This design was run with a modified .lib file in place of the original IHP SG13G2 PDK's. Gate delays, capacitances and power were changed (see the excerpt below), so these are not the results of the original IHP SG13G2. The PDK's .lef, .gds and wire RC files are unchanged.

==> src/rtl/sub_32bits_pipe_pkg.sv <==
// sub_32bits_pipe: shared widths for the sliced borrow-chain subtractor.
// Stage k resolves slice k; rem_bits(k) is the skew still carried after it.
package sub_pkg;

    localparam int WIDTH  = 32;
    localparam int SLICE  = 8;
    localparam int STAGES = WIDTH / SLICE;

    function automatic int rem_bits(int k);
        return WIDTH - (k + 1) * SLICE;
    endfunction

endpackage

==> src/rtl/sub_32bits_pipe_if.sv <==
// sub_32bits_pipe: operand/result handshake bundle.
interface sub_32bits_pipe_if;
    import sub_pkg::*;

    logic             in_valid;
    logic             in_ready;
    logic [WIDTH-1:0] a;
    logic [WIDTH-1:0] b;
    logic             bi;
    logic             out_valid;
    logic             out_ready;
    logic [WIDTH-1:0] d;
    logic             bo;

    modport master (
        output in_valid, a, b, bi, out_ready,
        input  in_ready, out_valid, d, bo
    );

    modport slave (
        input  in_valid, a, b, bi, out_ready,
        output in_ready, out_valid, d, bo
    );

endinterface

==> src/rtl/sub_32bits_pipe_slice.sv <==
// sub_32bits_pipe: one combinational slice of the borrow chain.
module sub_slice
    import sub_pkg::*;
(
    input  logic [SLICE-1:0] a,
    input  logic [SLICE-1:0] b,
    input  logic             bi,
    output logic [SLICE-1:0] d,
    output logic             bo
);

    assign {bo, d} = {1'b0, a} - {1'b0, b} - {{SLICE{1'b0}}, bi};

endmodule

==> src/rtl/sub_32bits_pipe.sv <==
// sub_32bits_pipe: four-stage a - b - bi with global-enable handshake.
module sub_32bits_pipe
    import sub_pkg::*;
(
    input  logic             clk,
    input  logic             rst_n,
    sub_32bits_pipe_if.slave bus
);

    logic advance;

    assign advance      = !bus.out_valid || bus.out_ready;
    assign bus.in_ready = advance;

    for (genvar k = 0; k < STAGES; k++) begin : g_st
        logic [SLICE-1:0]       xa;
        logic [SLICE-1:0]       xb;
        logic [SLICE-1:0]       dif;
        logic                   cin;
        logic                   cout;
        logic                   take;
        logic [(k+1)*SLICE-1:0] dn;
        logic [(k+1)*SLICE-1:0] d_r;
        logic                   br_r;
        logic                   v_r;

        sub_slice u_slice (
            .a  (xa),
            .b  (xb),
            .bi (cin),
            .d  (dif),
            .bo (cout)
        );

        if (k == 0) begin : g_src
            assign xa   = bus.a[SLICE-1:0];
            assign xb   = bus.b[SLICE-1:0];
            assign cin  = bus.bi;
            assign take = bus.in_valid;
            assign dn   = dif;
        end else begin : g_src
            assign xa   = g_st[k-1].g_sk.a_r[SLICE-1:0];
            assign xb   = g_st[k-1].g_sk.b_r[SLICE-1:0];
            assign cin  = g_st[k-1].br_r;
            assign take = g_st[k-1].v_r;
            assign dn   = {dif, g_st[k-1].d_r};
        end

        // Data only loads for a real operand, so bubbles leave it intact.
        always_ff @(posedge clk or negedge rst_n) begin
            if (!rst_n) begin
                v_r  <= 1'b0;
                br_r <= 1'b0;
                d_r  <= '0;
            end else if (advance) begin
                v_r <= take;
                if (take) begin
                    br_r <= cout;
                    d_r  <= dn;
                end
            end
        end

        if (k < STAGES - 1) begin : g_sk
            localparam int REM = rem_bits(k);

            logic [REM-1:0] an;
            logic [REM-1:0] bn;
            logic [REM-1:0] a_r;
            logic [REM-1:0] b_r;

            if (k == 0) begin : g_nx
                assign an = bus.a[WIDTH-1:SLICE];
                assign bn = bus.b[WIDTH-1:SLICE];
            end else begin : g_nx
                assign an = g_st[k-1].g_sk.a_r[REM+SLICE-1:SLICE];
                assign bn = g_st[k-1].g_sk.b_r[REM+SLICE-1:SLICE];
            end

            always_ff @(posedge clk or negedge rst_n) begin
                if (!rst_n) begin
                    a_r <= '0;
                    b_r <= '0;
                end else if (advance && take) begin
                    a_r <= an;
                    b_r <= bn;
                end
            end
        end
    end

    assign bus.out_valid = g_st[STAGES-1].v_r;
    assign bus.d         = g_st[STAGES-1].d_r;
    assign bus.bo        = g_st[STAGES-1].br_r;

endmodule

==> src/flat_wrapper.sv <==
// flat-port wrapper written by rule: the top's interface ports become plain ports
module sub_32bits_pipe_flat import sub_pkg::*;
  (clk, rst_n, bus_in_valid, bus_a, bus_b, bus_bi, bus_out_ready, bus_in_ready, bus_out_valid, bus_d, bus_bo);
  sub_32bits_pipe_if bus_i ();
  input  logic clk;
  input  logic rst_n;
  input wire logic [$bits(bus_i.in_valid)-1:0] bus_in_valid;
  input wire logic [$bits(bus_i.a)-1:0] bus_a;
  input wire logic [$bits(bus_i.b)-1:0] bus_b;
  input wire logic [$bits(bus_i.bi)-1:0] bus_bi;
  input wire logic [$bits(bus_i.out_ready)-1:0] bus_out_ready;
  output wire logic [$bits(bus_i.in_ready)-1:0] bus_in_ready;
  output wire logic [$bits(bus_i.out_valid)-1:0] bus_out_valid;
  output wire logic [$bits(bus_i.d)-1:0] bus_d;
  output wire logic [$bits(bus_i.bo)-1:0] bus_bo;
  assign bus_i.in_valid = bus_in_valid;
  assign bus_i.a = bus_a;
  assign bus_i.b = bus_b;
  assign bus_i.bi = bus_bi;
  assign bus_i.out_ready = bus_out_ready;
  assign bus_in_ready = bus_i.in_ready;
  assign bus_out_valid = bus_i.out_valid;
  assign bus_d = bus_i.d;
  assign bus_bo = bus_i.bo;
  sub_32bits_pipe u_core (.clk(clk), .rst_n(rst_n), .bus(bus_i));
endmodule
==> config.mk <==
export PLATFORM = ihp-sg13g2
export DESIGN_NAME = sub_32bits_pipe_flat
export DESIGN_NICKNAME = d
export VERILOG_FILES = /design/src/rtl/sub_32bits_pipe_pkg.sv /design/src/rtl/sub_32bits_pipe_if.sv /design/src/rtl/sub_32bits_pipe_slice.sv /design/src/rtl/sub_32bits_pipe.sv /design/src/flat_wrapper.sv
export SDC_FILE = /design/constraint.sdc
export NUM_CORES = 1
export LEC_CHECK = 0
export BUFFER_PORTS_ARGS = -buffer_cell sg13g2_buf_4
export CORE_ASPECT_RATIO = 1.1
export CORE_MARGIN = 17
export CORE_UTILIZATION = 57
export DETAILED_ROUTE_END_ITERATION = 12
export LIB_FILES = /design/modified/sg13g2_stdcell_typ_1p20V_25C.lib
export PLACE_DENSITY_LB_ADDON = 0.25
export REMOVE_ABC_BUFFERS = 1
export SLEW_MARGIN = 30
export SYNTH_ARGS = -nofsm -noshare
export SYNTH_HDL_FRONTEND = slang
export SYNTH_HIERARCHICAL = 1
export SYNTH_SLANG_ARGS = --single-unit
==> constraint.sdc <==
create_clock -name clk -period 2.15 [get_ports clk]
set_input_delay 0.1075 -clock clk [delete_from_list [all_inputs] [get_ports clk]]
set_output_delay 0.1075 -clock clk [all_outputs]
set_load 0.01 [all_outputs]
==> ihp-sg13g2_excerpts/config.mk <==
# Excerpt of ihp-sg13g2/config.mk
# The design's config.mk overrides what is set with ?=.
export DONT_USE_CELLS += \
sg13g2_lgcp_1 \
sg13g2_sighold \
sg13g2_slgcp_1 \
sg13g2_dfrbp_2
export IO_PLACER_V ?= Metal2
export IO_PLACER_H ?= Metal3
export MIN_ROUTING_LAYER    ?= Metal2
export MAX_ROUTING_LAYER    ?= Metal5
==> ihp-sg13g2_excerpts/tech.lef <==
# Excerpt of ihp-sg13g2/lef/sg13g2_tech.lef
LAYER Metal2
  TYPE ROUTING ;
  DIRECTION VERTICAL ;
  PITCH 0.48 ;
  WIDTH 0.20 ;
END Metal2
LAYER Metal3
  TYPE ROUTING ;
  DIRECTION HORIZONTAL ;
  PITCH 0.42 ;
  WIDTH 0.20 ;
END Metal3
LAYER Metal4
  TYPE ROUTING ;
  DIRECTION VERTICAL ;
  PITCH 0.48 ;
  WIDTH 0.20 ;
END Metal4
LAYER Metal5
  TYPE ROUTING ;
  DIRECTION HORIZONTAL ;
  PITCH 0.42 ;
  WIDTH 0.20 ;
END Metal5
# Excerpt of ihp-sg13g2/lef/sg13g2_stdcell.lef
SITE CoreSite
  CLASS CORE ;
  SIZE 0.48 BY 3.78 ;
END CoreSite
==> ihp-sg13g2_excerpts/setRC.tcl <==
# Excerpt of ihp-sg13g2/setRC.tcl
# kohm/um and pF/um, for estimates until the routed wires are extracted.
set_layer_rc -layer Metal2 -resistance 2.53519E-03 -capacitance 1.69121E-04
set_layer_rc -layer Metal3 -resistance 1.54329E-03 -capacitance 1.82832E-04
set_layer_rc -layer Metal4 -resistance 6.31424E-04 -capacitance 1.66454E-04
set_layer_rc -layer Metal5 -resistance 6.84051E-04 -capacitance 8.57431E-05
set_wire_rc -signal -resistance 2.07259E-03 -capacitance 1.73072E-04
set_wire_rc -clock -resistance 2.48603E-03 -capacitance 1.44812E-04
==> ihp-sg13g2_excerpts/modified/cells.lib <==
/* Modified .lib (not the original IHP SG13G2 values) */
/* Excerpt of the modified library that the flow read. It holds, for a selection of cell families,
   the type with the most instances after synthesis (run 1). Some cells of the worst setup path
   after layout (run 1) are included. Delay tables are given for some arcs of that path, cut to the
   rows and columns near its slews and loads. Of an arc's conditions, only those that set its delay
   on the path are kept. Further tables are examples, with their first few index points only. Other
   cells, attributes and tables are omitted. */
/* /design/modified/sg13g2_stdcell_typ_1p20V_25C.lib (modified) */
library (sg13g2_stdcell_typ_1p20V_25C) {
  delay_model : table_lookup;
  capacitive_load_unit (1,pf);
  leakage_power_unit : "1pW";
  time_unit : "1ns";
  voltage_unit : "1V";
  nom_voltage : 1.2;
  power_lut_template (POWER_7x7ds1) {
    variable_1 : input_transition_time;
    variable_2 : total_output_net_capacitance;
  }
  lu_table_template (TIMING_DELAY_7x7ds1) {
    variable_1 : input_net_transition;
    variable_2 : total_output_net_capacitance;
  }
  power_lut_template (passive_POWER_7x1ds1) {
    variable_1 : input_transition_time;
  }
  cell (sg13g2_a21oi_1) {
    area : 9.072;
    cell_leakage_power : 66.3967;
    pin (Y) {
      direction : "output";
      function : "!((A1*A2)+B1)";
      timing () {
        related_pin : "A1";
        timing_sense : negative_unate;
        timing_type : combinational;
        cell_rise (TIMING_DELAY_7x7ds1) {
          index_1 ("0.0186, 0.0966");
          index_2 ("0.001, 0.0234");
          values ( \
            "0.0487866, 0.185851", \
            "0.0755537, 0.219608" \
          );
        }
      }
    }
    pin (A1) {
      direction : "input";
      capacitance : 0.00250155;
      rise_capacitance : 0.00247831;
      fall_capacitance : 0.00252479;
    }
    pin (A2) {
      direction : "input";
      capacitance : 0.00253108;
      rise_capacitance : 0.00256953;
      fall_capacitance : 0.00249262;
    }
    pin (B1) {
      direction : "input";
      capacitance : 0.00238898;
      rise_capacitance : 0.0024475;
      fall_capacitance : 0.00233047;
    }
  }
  cell (sg13g2_and2_2) {
    area : 10.8864;
    cell_leakage_power : 161.946;
    pin (X) {
      direction : "output";
      function : "(A*B)";
      timing () {
        related_pin : "A";
        timing_sense : positive_unate;
        timing_type : combinational;
        cell_rise (TIMING_DELAY_7x7ds1) {
          index_1 ("0.0186, 0.0966, 0.174");
          index_2 ("0.001, 0.0468");
          values ( \
            "0.116555, 0.227068", \
            "0.168188, 0.279896", \
            "0.205143, 0.319555" \
          );
        }
      }
    }
    pin (A) {
      direction : "input";
      capacitance : 0.0020563;
      rise_capacitance : 0.00205954;
      fall_capacitance : 0.00205305;
    }
    pin (B) {
      direction : "input";
      capacitance : 0.00206811;
      rise_capacitance : 0.00211524;
      fall_capacitance : 0.00202097;
    }
  }
  cell (sg13g2_buf_1) {
    area : 7.2576;
    pin (X) {
      direction : "output";
      function : "A";
      timing () {
        related_pin : "A";
        timing_sense : positive_unate;
        timing_type : combinational;
        cell_rise (TIMING_DELAY_7x7ds1) {
          index_1 ("0.0186, 0.0966, 0.174, 0.3294, 0.6408");
          index_2 ("0.039, 0.0648");
          values ( \
            "0.176369, 0.256209", \
            "0.214091, 0.293806", \
            "0.237921, 0.31777", \
            "0.273266, 0.352755", \
            "0.32425, 0.403637" \
          );
        }
        cell_fall (TIMING_DELAY_7x7ds1) {
          index_1 ("0.0966, 0.174, 0.3294");
          index_2 ("0.0234, 0.039, 0.0648");
          values ( \
            "0.157771, 0.196564, 0.260323", \
            "0.181445, 0.220359, 0.284288", \
            "0.215994, 0.254803, 0.318802" \
          );
        }
      }
    }
    pin (A) {
      direction : "input";
      capacitance : 0.00219549;
      rise_capacitance : 0.00222395;
      fall_capacitance : 0.00216703;
    }
  }
  cell (sg13g2_buf_4) {
    area : 14.5152;
    cell_leakage_power : 306.992;
    pin (X) {
      direction : "output";
      function : "A";
    }
    pin (A) {
      direction : "input";
      capacitance : 0.00359109;
      rise_capacitance : 0.00374342;
      fall_capacitance : 0.00343876;
    }
  }
  cell (sg13g2_dfrbpq_1) {
    area : 48.9888;
    cell_leakage_power : 250.153;
    pin (Q) {
      direction : "output";
      function : "IQ";
      timing () {
        related_pin : "CLK";
        timing_sense : non_unate;
        timing_type : rising_edge;
        cell_rise (TIMING_DELAY_7x7ds1) {
          index_1 ("0.0186, 0.0966");
          index_2 ("0.001, 0.0234");
          values ( \
            "0.126613, 0.17946", \
            "0.157045, 0.210359" \
          );
        }
      }
    }
    pin (CLK) {
      direction : "input";
      capacitance : 0.00229883;
      rise_capacitance : 0.00246456;
      fall_capacitance : 0.00210549;
      internal_power () {
        rise_power (passive_POWER_7x1ds1) {
          index_1 ("0.0186, 0.0966");
          values ( \
            "0.00817463, 0.00788877" \
          );
        }
      }
    }
    pin (D) {
      direction : "input";
      capacitance : 0.00117828;
      rise_capacitance : 0.00116991;
      fall_capacitance : 0.00118667;
    }
    pin (RESET_B) {
      direction : "input";
      capacitance : 0.00422193;
      rise_capacitance : 0.00423017;
      fall_capacitance : 0.00421506;
    }
    ff (IQ,IQN) {
      clear : "RESET_B'";
      clocked_on : "CLK";
      next_state : "D";
    }
  }
  cell (sg13g2_inv_1) {
    area : 5.4432;
    cell_leakage_power : 38.432;
    pin (Y) {
      direction : "output";
      function : "!(A)";
      timing () {
        related_pin : "A";
        timing_sense : negative_unate;
        timing_type : combinational;
        cell_rise (TIMING_DELAY_7x7ds1) {
          index_1 ("0.0186, 0.0966, 0.174");
          index_2 ("0.001, 0.0234, 0.039");
          values ( \
            "0.0226212, 0.0933866, 0.140951", \
            "0.0438167, 0.140117, 0.189576", \
            "0.0544052, 0.177133, 0.232361" \
          );
        }
      }
    }
    pin (A) {
      direction : "input";
      capacitance : 0.00232263;
      rise_capacitance : 0.00236455;
      fall_capacitance : 0.00228073;
    }
  }
  cell (sg13g2_mux2_1) {
    area : 18.144;
    cell_leakage_power : 236.485;
    pin (X) {
      direction : "output";
      function : "(!S*A0)+(S*A1)";
      timing () {
        related_pin : "S";
        timing_sense : negative_unate;
        timing_type : combinational;
        when : "(A0 * !A1)";
        cell_fall (TIMING_DELAY_7x7ds1) {
          index_1 ("0.174, 0.3294, 0.6408");
          index_2 ("0.001, 0.0234");
          values ( \
            "0.284101, 0.380955", \
            "0.32896, 0.425952", \
            "0.394573, 0.4916" \
          );
        }
      }
      internal_power () {
        related_pin : "S";
        rise_power (POWER_7x7ds1) {
          index_1 ("0.0186, 0.0966");
          index_2 ("0.001, 0.0234, 0.039");
          values ( \
            "0.0111644, 0.0116326, 0.0116664", \
            "0.0110521, 0.0114965, 0.0115683" \
          );
        }
      }
    }
    pin (A0) {
      direction : "input";
      capacitance : 0.00225225;
      rise_capacitance : 0.00228664;
      fall_capacitance : 0.00221784;
    }
    pin (A1) {
      direction : "input";
      capacitance : 0.00233653;
      rise_capacitance : 0.00237079;
      fall_capacitance : 0.00230228;
    }
    pin (S) {
      direction : "input";
      capacitance : 0.00409075;
      rise_capacitance : 0.00412824;
      fall_capacitance : 0.00405326;
    }
  }
  cell (sg13g2_nand2_2) {
    area : 10.8864;
    pin (Y) {
      direction : "output";
      function : "!(A*B)";
      timing () {
        related_pin : "B";
        timing_sense : negative_unate;
        timing_type : combinational;
        cell_rise (TIMING_DELAY_7x7ds1) {
          index_1 ("0.0966, 0.174");
          index_2 ("0.001, 0.0468, 0.078");
          values ( \
            "0.0599904, 0.16421, 0.219297", \
            "0.0752753, 0.206697, 0.26766" \
          );
        }
      }
    }
    pin (A) {
      direction : "input";
      capacitance : 0.00615078;
      rise_capacitance : 0.00625264;
      fall_capacitance : 0.00604893;
    }
    pin (B) {
      direction : "input";
      capacitance : 0.00628444;
      rise_capacitance : 0.00654754;
      fall_capacitance : 0.00602135;
    }
  }
  cell (sg13g2_nand2b_1) {
    area : 9.072;
    pin (Y) {
      direction : "output";
      function : "!(!A_N*B)";
      timing () {
        related_pin : "B";
        timing_sense : negative_unate;
        timing_type : combinational;
        cell_fall (TIMING_DELAY_7x7ds1) {
          index_1 ("0.0186, 0.0966, 0.174");
          index_2 ("0.001, 0.0234, 0.039");
          values ( \
            "0.0465621, 0.162982, 0.241648", \
            "0.075238, 0.206598, 0.286402", \
            "0.0927739, 0.244562, 0.328342" \
          );
        }
      }
    }
    pin (A_N) {
      direction : "input";
      capacitance : 0.0024664;
      rise_capacitance : 0.00249931;
      fall_capacitance : 0.00243349;
    }
    pin (B) {
      direction : "input";
      capacitance : 0.00332791;
      rise_capacitance : 0.00345808;
      fall_capacitance : 0.00319774;
    }
  }
  cell (sg13g2_nand3_1) {
    area : 9.072;
    cell_leakage_power : 61.0294;
    pin (Y) {
      direction : "output";
      function : "!(A*B*C)";
    }
    pin (A) {
      direction : "input";
      capacitance : 0.00316775;
      rise_capacitance : 0.00320731;
      fall_capacitance : 0.00312818;
    }
    pin (B) {
      direction : "input";
      capacitance : 0.00331044;
      rise_capacitance : 0.0034264;
      fall_capacitance : 0.00319448;
    }
    pin (C) {
      direction : "input";
      capacitance : 0.00327709;
      rise_capacitance : 0.00341028;
      fall_capacitance : 0.0031439;
    }
  }
  cell (sg13g2_nor2b_1) {
    area : 9.072;
    cell_leakage_power : 136.771;
    pin (Y) {
      direction : "output";
      function : "!(A+!B_N)";
      timing () {
        related_pin : "A";
        timing_sense : negative_unate;
        timing_type : combinational;
        cell_rise (TIMING_DELAY_7x7ds1) {
          index_1 ("0.0186, 0.0966, 0.174");
          index_2 ("0.001, 0.0234, 0.039");
          values ( \
            "0.038501, 0.183216, 0.281499", \
            "0.063497, 0.221662, 0.320071", \
            "0.0769718, 0.258114, 0.358075" \
          );
        }
      }
    }
    pin (A) {
      direction : "input";
      capacitance : 0.00353741;
      rise_capacitance : 0.00362683;
      fall_capacitance : 0.00344799;
    }
    pin (B_N) {
      direction : "input";
      capacitance : 0.00274178;
      rise_capacitance : 0.00277832;
      fall_capacitance : 0.00270525;
    }
  }
  cell (sg13g2_o21ai_1) {
    area : 9.072;
    cell_leakage_power : 77.2504;
    pin (Y) {
      direction : "output";
      function : "!((A1+A2)*B1)";
      timing () {
        related_pin : "A1";
        timing_sense : negative_unate;
        timing_type : combinational;
        cell_rise (TIMING_DELAY_7x7ds1) {
          index_1 ("0.0186, 0.0966");
          index_2 ("0.001, 0.0234");
          values ( \
            "0.0895676, 0.29966", \
            "0.127767, 0.343083" \
          );
        }
      }
    }
    pin (A1) {
      direction : "input";
      capacitance : 0.00279839;
      rise_capacitance : 0.00287527;
      fall_capacitance : 0.0027215;
    }
    pin (A2) {
      direction : "input";
      capacitance : 0.0027727;
      rise_capacitance : 0.00292786;
      fall_capacitance : 0.00261754;
    }
    pin (B1) {
      direction : "input";
      capacitance : 0.00266399;
      rise_capacitance : 0.00273868;
      fall_capacitance : 0.0025893;
    }
  }
  cell (sg13g2_or3_1) {
    area : 12.7008;
    cell_leakage_power : 70.7153;
    pin (X) {
      direction : "output";
      function : "(A+B+C)";
      timing () {
        related_pin : "A";
        timing_sense : positive_unate;
        timing_type : combinational;
        cell_rise (TIMING_DELAY_7x7ds1) {
          index_1 ("0.0186, 0.0966");
          index_2 ("0.001, 0.0234, 0.039");
          values ( \
            "0.0865056, 0.177144, 0.235715", \
            "0.141292, 0.232459, 0.290977" \
          );
        }
      }
    }
    pin (A) {
      direction : "input";
      capacitance : 0.00272394;
      rise_capacitance : 0.00273505;
      fall_capacitance : 0.00271284;
    }
    pin (B) {
      direction : "input";
      capacitance : 0.00265401;
      rise_capacitance : 0.0026926;
      fall_capacitance : 0.00261542;
    }
    pin (C) {
      direction : "input";
      capacitance : 0.00252323;
      rise_capacitance : 0.00262436;
      fall_capacitance : 0.00242212;
    }
  }
  cell (sg13g2_xnor2_1) {
    area : 14.5152;
    cell_leakage_power : 101.279;
    pin (Y) {
      direction : "output";
      function : "!(A^B)";
      timing () {
        related_pin : "A";
        timing_sense : non_unate;
        timing_type : combinational;
        cell_rise (TIMING_DELAY_7x7ds1) {
          index_1 ("0.0186, 0.0966");
          index_2 ("0.001, 0.0234");
          values ( \
            "0.0603797, 0.206921", \
            "0.090951, 0.242627" \
          );
        }
      }
      internal_power () {
        related_pin : "B";
        rise_power (POWER_7x7ds1) {
          index_1 ("0.0186, 0.0966, 0.174");
          index_2 ("0.001, 0.0234");
          values ( \
            "0.00628418, 0.00625806", \
            "0.0060178, 0.00614234", \
            "0.00602221, 0.00615336" \
          );
        }
      }
    }
    pin (A) {
      direction : "input";
      capacitance : 0.00449743;
      rise_capacitance : 0.00452398;
      fall_capacitance : 0.00447088;
    }
    pin (B) {
      direction : "input";
      capacitance : 0.00407065;
      rise_capacitance : 0.00408769;
      fall_capacitance : 0.00405361;
    }
  }
}
(results with the modified .lib)
The excerpt's cells in the synthesized netlist (run 1)
{"cell_type": "dfrbpq_1", "n": 184, "area_um2": 9013.9}
{"cell_type": "mux2_1", "n": 180, "area_um2": 3265.9}
{"cell_type": "xnor2_1", "n": 36, "area_um2": 522.5}
{"cell_type": "nand3_1", "n": 24, "area_um2": 217.7}
{"cell_type": "nor2b_1", "n": 20, "area_um2": 181.4}
{"cell_type": "o21ai_1", "n": 19, "area_um2": 172.4}
{"cell_type": "inv_1", "n": 15, "area_um2": 81.6}
{"cell_type": "nand2b_1", "n": 13, "area_um2": 117.9}
{"cell_type": "a21oi_1", "n": 12, "area_um2": 108.9}
{"cell_type": "buf_4", "n": 11, "area_um2": 159.7}
{"cell_type": "or3_1", "n": 4, "area_um2": 50.8}
{"cell_type": "and2_2", "n": 4, "area_um2": 43.5}
{"cell_type": "nand2_2", "n": 4, "area_um2": 43.5}
{"cell_type": "other types (13)", "n": 113, "area_um2": 1378.6}
{"cell_type": "total", "n": 639, "area_um2": 15358.6}

Slew, load and delay along the final worst setup path (run 1)
Extracted parasitics: loads include the wires, and delays are computed at the effective capacitance, not at the whole load.
{"block": "layout_launch", "kind": "flip-flop to flip-flop", "launch_clk_at_ns": 0.4152}
{"cell_type": "dfrbpq_1", "arc": "CLK->Q", "edges": "rise->rise", "wire_delay_in_ns": 0.0000, "input_slew_ns": 0.0289, "fanout": 2, "output_load_pF": 0.0083, "arc_delay_ns": 0.1480, "t_out_ns": 0.5632}
{"cell_type": "nand2b_1", "arc": "B->Y", "edges": "rise->fall", "wire_delay_in_ns": 0.0001, "input_slew_ns": 0.0355, "fanout": 4, "output_load_pF": 0.0227, "arc_delay_ns": 0.1684, "t_out_ns": 0.7316}
{"cell_type": "buf_1", "arc": "A->X", "edges": "fall->fall", "wire_delay_in_ns": 0.0001, "input_slew_ns": 0.1719, "fanout": 6, "output_load_pF": 0.0259, "arc_delay_ns": 0.1868, "t_out_ns": 0.9186}
{"cell_type": "nand2_2", "arc": "B->Y", "edges": "fall->rise", "wire_delay_in_ns": 0.0003, "input_slew_ns": 0.0972, "fanout": 4, "output_load_pF": 0.0177, "arc_delay_ns": 0.0980, "t_out_ns": 1.0169}
{"cell_type": "buf_1", "arc": "A->X", "edges": "rise->rise", "wire_delay_in_ns": 0.0000, "input_slew_ns": 0.0738, "fanout": 8, "output_load_pF": 0.0437, "arc_delay_ns": 0.2172, "t_out_ns": 1.2341}
{"cell_type": "buf_1", "arc": "A->X", "edges": "rise->rise", "wire_delay_in_ns": 0.0001, "input_slew_ns": 0.2032, "fanout": 8, "output_load_pF": 0.0467, "arc_delay_ns": 0.2677, "t_out_ns": 1.5019}
{"cell_type": "mux2_1", "arc": "S->X", "edges": "rise->fall", "wire_delay_in_ns": 0.0005, "input_slew_ns": 0.2168, "fanout": 1, "output_load_pF": 0.0044, "arc_delay_ns": 0.3114, "t_out_ns": 1.8138}
{"block": "layout_path_end", "arrival_time_ns": 1.8138, "t_required_ns": 2.4692, "slack_ns": 0.6554}

(results with the modified .lib)
==> impl_results.md, run 1 <==
* CP Capture Type: flip-flop
* Synthesis warning total at 8
* Leak pwr at 502.9 nW
* Num CTS Buffers at 49
* Core Area at 26540 µm²
* Gr usage total at 0.08649
* Post-CTS Setup Bufs at 0
* Syn Inst Count at 639
* IO Pins at 104
* ANT cells at 0
* Antenna viol nets, final at 0
* Worst-case clock buffer depth at 3
* Kind of critical path: flip-flop to flip-flop
* Worst Reg-to-Reg Cells at 6
* Wire length on Metal2 at 14.25 mm
* Row count at 45
* Routed WL at 24.47 mm
* Slew Viols, Final at 0
* CTS tree: done
* Fmax at 0.6691 GHz
* CTS Hold Bufs at 49
* CP Capture Point: u_core/g_st[0].g_sk.b_r[16]
* Design Area, Final at 19320 µm²
* Total of max-cap violations at 0
* Avg Inst Size Synth at 24.04 µm²
* Final setup margin at 0.6554 ns
* Share of layout cells above drive strength 1 at 0.2146
* CTS sink cnt at 184
* Post-CTS sizing at 0
* Die Y at 206.2 µm
* Max-fanout violation count at 1
* Violated checks: max-fanout violations
* Fin util at 0.7280
* Slew @ Worst Pin at 0.2864 ns
* Most frequent cells in the layout: dfrbpq_1 (184), mux2_1 (180), buf_4 (103)
* Critical Path Start: u_core/bus.out_valid
* Final Net Count at 953
* Simple-gate share of the synthesized area at 0.08470
* IO Port Bufs at 103
* Final hold vios at 0
* Hold WC Path Type: input pin to flip-flop
* DRC violations left at 0
* Clock latency on the worst-skew pair at 0.43 ns
* Peak supply drop at 10.62 mV
* Relative slew slack at 0.8858
* Placement Setup Slack at 0.5899 ns
* Post-synthesis mux area share at 0.2126
* Pwr dens at 674.3 nW/µm²
* Gpl congestion at 0.5164
* Metal4 wire length at 409 µm
* Number of distinct library cells after synthesis at 26
* First-pass GRT wire length at 39.46 mm
* Clock slew at reported path FFs at 0.03 ns
* Vias at 5484
* Initial core utilization at 0.5788
* RSZ-0062 raised after global routing: no
* H-tree depth at 5
* Die area at 39280 µm²
* R2r endpoint: u_core/g_st[0].g_sk.b_r[16]
* Root Buffer: buf_8
* Post-synthesis compound-gate area fraction at 0.03483
* Highest metal used: Metal5
* Reg2reg start: u_core/bus.out_valid
* Outcome: finished with violations
* Main combinational cell family by area after synthesis: multiplexers
* Area Overhead vs Synth at 25.78%
* Grt ovf at 0
* Commonest non-fill, non-tap cell in the layout: dfrbpq_1
* Metal3 wire len at 9.810 mm
* Worst EP required at 2.47 ns
* Seq/Total Area, Yosys at 0.5869
* DR WL/cell at 27.50 µm
* Largest net degree at the start of global routing at 17
* Cell Area, Placed at 16950 µm²
* Worst-path fanout max at 8
* Drt first pass iters at 4
* Vias in the first global route at 5880
* Startpoint Class: flip-flop
* Fin Setup TNS at 0 ns
* Cell Area, Synth at 15360 µm²
* Width of the die at 190.5 µm
* Period utilization at 0.6952
* Initial antenna violation count at 0
* Post-route minimum period at 1.495 ns
* Worst Skew at 0.02011 ns
* Flop2flop setup slack at 0.66 ns
* Final setup fails at 0
* Starting DRT DRC Count at 270
* Yosys reg bits at 184
* Post-detail-place hpwl at 18.24 mm
* Post-synthesis xor/xnor area fraction at 0.05292
* DR vias/cell at 6.162
* CP arrival at 1.81 ns
* Min-delay src: bus_a[7]
* Tapcell count at 0
critical path, stage by stage, from the launching register on:
cell      delay (ns)
dfrbpq_1        0.15
nand2b_1        0.17
buf_1           0.19
nand2_2         0.10
buf_1           0.22
buf_1           0.27
mux2_1          0.31
stage by stage:
| stage | hold slack, ns | total power [mW] | std cells |
|---|---|---|---|
| floorplan | 0.1861 | 8.606 | 620 |
| global placement | 0.2785 | 9.620 | 783 |
| detailed placement | 0.2816 | 9.794 | 783 |
| CTS | 0.01158 | 13.10 | 889 |
| global route | 0.01126 | 13.72 | 890 |
| finish | 0.02225 | 13.03 | 890 |
cell type report:
class                      count  area [µm²]
sequential                   184        9014
fill                        1028        7218
multi-input combinational    421        5915
timing repair buffer         213        2760
clock buffer                  49        1504
inverter                      15       81.65
clock inverter                 8       43.55
Yosys cell counts:
cell type  count  area, µm²
nand3b_1       4      50.80
a21o_2         4      58.06
nand2_1       17      123.4
nand3_1       24      217.7
dfrbpq_1     184       9014
a22oi_1        8      86.79
nor2_1        20      145.2
nand2b_1      13      117.9
and2_2         4      43.55
a21oi_1       12      108.9
or3_1          4      50.80
nor4_2         4      87.09
a21o_1         4      50.80
buf_4         11      159.7
inv_1         15      81.65
mux2_1       180       3266
nor3_1         8      72.58
nand2_2        4      43.55
a21oi_2        4      58.06
buf_8          8      188.7
xor2_1        20      290.3
nor2b_1       20      181.4
nand2b_2       8      116.1
nor2b_2        4      50.80
xnor2_1       36      522.5
o21ai_1       19      172.4
where the power goes:
group	total (mW)	switching [mW]	internal, mW
registers	5.66	0.668	5.00
logic	4.14	1.40	2.75
clock network	3.22	0.977	2.24
total	13.0	3.04	9.99
cell families after synthesis:
kind of cell | count (synthesis)
and+or+nand+nor | 134
xor gates and xnor gates | 56
DFF | 184
buffers and inverters | 34
AOI/OAI and AO/OA | 51
muxes | 180
layer usage:
| layer | up-vias | track usage |
|---|---|---|
| Metal1 | 2884 | - |
| Metal2 | 2501 | 0.2345 |
| Metal3 | 97 | 0.1243 |
| Metal4 | 2 | 0 |
| Metal5 | - | 0 |
worst min-delay path by stage:
stage	to	slack (ns)	cells past startpoint
floorplan	u_core/bus.bo	0.19	0
global placement	u_core/g_st[1].v_r	0.28	2
detailed placement	u_core/g_st[1].v_r	0.28	2
CTS	u_core/g_st[0].g_sk.b_r[18]	0.01	3
global route	u_core/g_st[0].br_r	0.01	3
finish	u_core/g_st[0].br_r	0.02	3
flip-flops by register name, indices dropped and copies added (netlist names):
register,count
u_core/bus.bo,1
u_core/bus.d,32
u_core/bus.out_valid,1
u_core/g_st.br_r,3
u_core/g_st.d_r,48
u_core/g_st.g_sk.a_r,48
u_core/g_st.g_sk.b_r,48
u_core/g_st.v_r,3
(Power assumes the default switching activity.)
==> run 2: changes to the inputs <==
- clock period: 2.15 -> 1.4 ns (I/O delays scaled with it)
(results with the modified .lib)
==> run 2 against run 1 <==
Against the previous run:
- the flow finishes with violations (max-fanout violations, negative setup slack)
- setup slack got worse by 0.70 ns
- first-iteration DRC count increased by 1.5%
- global-route usage increased by 0.11 points
- core utilization increased by 1.8 points
- power increased by 58%
- largest power group unchanged
- highest routed layer is now Metal4
==> impl_results.md, run 2 (synthesis gave the netlist of run 1 again) <==
* Worst Skew at 0.007353 ns
* Startpoint Class: flip-flop
* Num CTS Buffers at 49
* ANT cells at 0
* Most frequent cells in the layout: mux2_1 (180), dfrbpq_1 (174), buf_4 (104)
* Die Y at 206.2 µm
* Delay-heaviest family, CP: simple AND/OR/NAND/NOR gates
* Peak supply drop at 13.44 mV
* Slew @ Worst Pin at 0.2469 ns
* Vias in the first global route at 5945
* Pwr dens at 1037 nW/µm²
* Max-fanout violation count at 1
* R2r endpoint: u_core/g_st[2].d_r[23]
* CTS sink cnt at 184
* Final hold vios at 0
* Final setup fails at 1
* Die area at 39280 µm²
* Outcome: finished with violations
* Reg2reg start: u_core/g_st[1].g_sk.a_r[1]
* Post-route minimum period at 1.443 ns
* Fmax at 0.6930 GHz
* Worst-path fanout max at 4
* Most frequent CP cell: nand3_1
* DRC violations left at 0
* DR WL/cell at 27.39 µm
* Worst-case clock buffer depth at 3
* Initial core utilization at 0.5788
* Gpl congestion at 0.5146
* Hold depth at 3
* Metal3 wire len at 9.870 mm
* Core Area at 26540 µm²
* Tapcell count at 0
* Routed WL at 25.23 mm
* Period utilization at 1.031
* Post-detail-place hpwl at 18.78 mm
* Area Overhead vs Synth at 28.91%
* Total of max-cap violations at 0
* Row count at 45
* Relative slew slack at 0.9015
* Worst EP required at 1.71 ns
* Leak pwr at 487.4 nW
* Hold WC Path Type: input pin to flip-flop
* Worst Reg-to-Reg Cells at 8
* Vias at 5550
* Wire length on Metal2 at 14.61 mm
* Hold endpoint: u_core/g_st[0].d_r[0]
* Crit-path cells: nand2b_2 > nand3_1 > a21o_2 > nand3_1 > nand3_1 > o21ai_1 > xor2_1 > mux2_1
* Flop2flop setup slack at -0.04 ns
* Root Buffer: buf_8
* Final Net Count at 984
* Grt ovf at 0
* First-pass GRT wire length at 40.14 mm
* DR vias/cell at 6.026
* Crit path largest cell delay at 0.21 ns
* # fillers at 985
* Slowest CP cell: o21ai_1
* Final setup margin at -0.04309 ns
* CP Capture Type: flip-flop
* Antenna viol nets, final at 0
* Width of the die at 190.5 µm
* Initial antenna violation count at 0
* Tot Pwr at 20.53 mW
* Clock latency on the worst-skew pair at 0.42 ns
* Min-delay src: bus_bi
* Commonest non-fill, non-tap cell in the layout: mux2_1
* CP arrival at 1.76 ns
* Metal4 wire length at 750 µm
* IO Port Bufs at 103
* RSZ-0062 raised after global routing: yes
* Starting DRT DRC Count at 274
* Fin util at 0.7461
* Drt first pass iters at 4
* H-tree depth at 5
* Slew Viols, Final at 0
* Design Area, Final at 19800 µm²
* Clock slew at reported path FFs at 0.03 ns
* IO Pins at 104
* CTS tree: done
* Violated checks: max-fanout violations, negative setup slack
* Largest registers: u_core/g_st.d_r x48, u_core/g_st.g_sk.a_r x48, u_core/g_st.g_sk.b_r x48
* Largest net degree at the start of global routing at 17
* Share of layout cells above drive strength 1 at 0.2519
* WP buf/inv at 0
* Kind of critical path: flip-flop to flip-flop
* Gr usage total at 0.08759
* Cell Area, Placed at 17260 µm²
[run 2: changes by cell type in the layout (fill, tap and decap cells not counted), moves of 2 or more]
cell | before | now
a21oi_1 | 12 | 10
a21oi_2 | 4 | 6
buf_1 | 53 | 67
buf_2 | 7 | 13
buf_8 | 33 | 43
dfrbpq_1 | 184 | 174
dfrbpq_2 | 0 | 10
nor2_1 | 20 | 18
nor2_2 | 0 | 2
nor2b_1 | 20 | 11
nor2b_2 | 4 | 13
[run 2: final cells by class]
cell class / count / area, µm² / area share
timing repair buffer: 244 / 3166 / 0.1599
multi-input combinational: 421 / 5971 / 0.3016
sequential: 184 / 9032 / 0.4562
clock buffer: 49 / 1504 / 0.07597
inverter: 15 / 81.65 / 0.004124
clock inverter: 8 / 43.55 / 0.002199
[run 2: worst max path at each step]
stage | to | cells after the start | slack (ns) | from
4_1_cts | u_core/g_st[2].d_r[23] | 8 | -0.005 | u_core/g_st[1].g_sk.a_r[1]
2_1_floorplan | u_core/g_st[0].br_r | 3 | -0.24 | u_core/bus.out_valid
6_report | u_core/g_st[2].d_r[23] | 8 | -0.04 | u_core/g_st[1].g_sk.a_r[1]
3_3_place_gp | u_core/g_st[0].g_sk.a_r[22] | 6 | 0.03 | bus_out_ready
3_5_place_dp | u_core/g_st[2].d_r[23] | 8 | -0.03 | u_core/g_st[1].g_sk.a_r[3]
5_1_grt | u_core/bus.d[31] | 8 | -0.09 | u_core/g_st[2].g_sk.a_r[3]
[run 2: worst reg2reg max path, stage delays in order (launching register included)]
cell      delay (ns)
dfrbpq_2        0.15
nand2b_2        0.12
nand3_1         0.12
a21o_2          0.18
nand3_1         0.06
nand3_1         0.18
o21ai_1         0.21
xor2_1          0.17
mux2_1          0.17
[run 2: power breakdown]
| group | switching, mW | total [mW] | internal [mW] |
|---|---|---|---|
| Clock | 1.50 | 4.94 | 3.44 |
| Sequential | 1.06 | 8.75 | 7.69 |
| Combinational | 2.28 | 6.84 | 4.55 |
| Total | 4.84 | 20.5 | 15.7 |
[run 2: metal layers]
metal / vias to the layer above / GRT usage / share of wire
Metal3: 99 / 0.1236 / 0.39
Metal2: 2495 / 0.2393 / 0.58
Metal4: 0 / 0.001140 / 0.030
Metal5: - / 0 / 0
Metal1: 2956 / - / -
[run 2: what timing repair did]
item | CTS | global route
hold buffers | 50 | 0
resized for setup | 5 | 19
endpoints found under the hold margin | 54 | 0
endpoints found under the setup margin | 3 | 44
pin swaps | 6 | 23
setup buffers | 3 | 10
[run 2: per-stage QoR]
stage          worst slack, ns  setup TNS [ns]  instances  hold WS (ns)
2_1_floorplan          -0.2387          -21.77        620        0.1486
3_3_place_gp           0.02894               0        798        0.2751
3_5_place_dp          -0.02776        -0.02776        801        0.2851
4_1_cts              -0.004883       -0.004883        911     0.0003830
5_1_grt               -0.09316         -0.2456        921      0.001980
6_report              -0.04309        -0.04309        921       0.01535
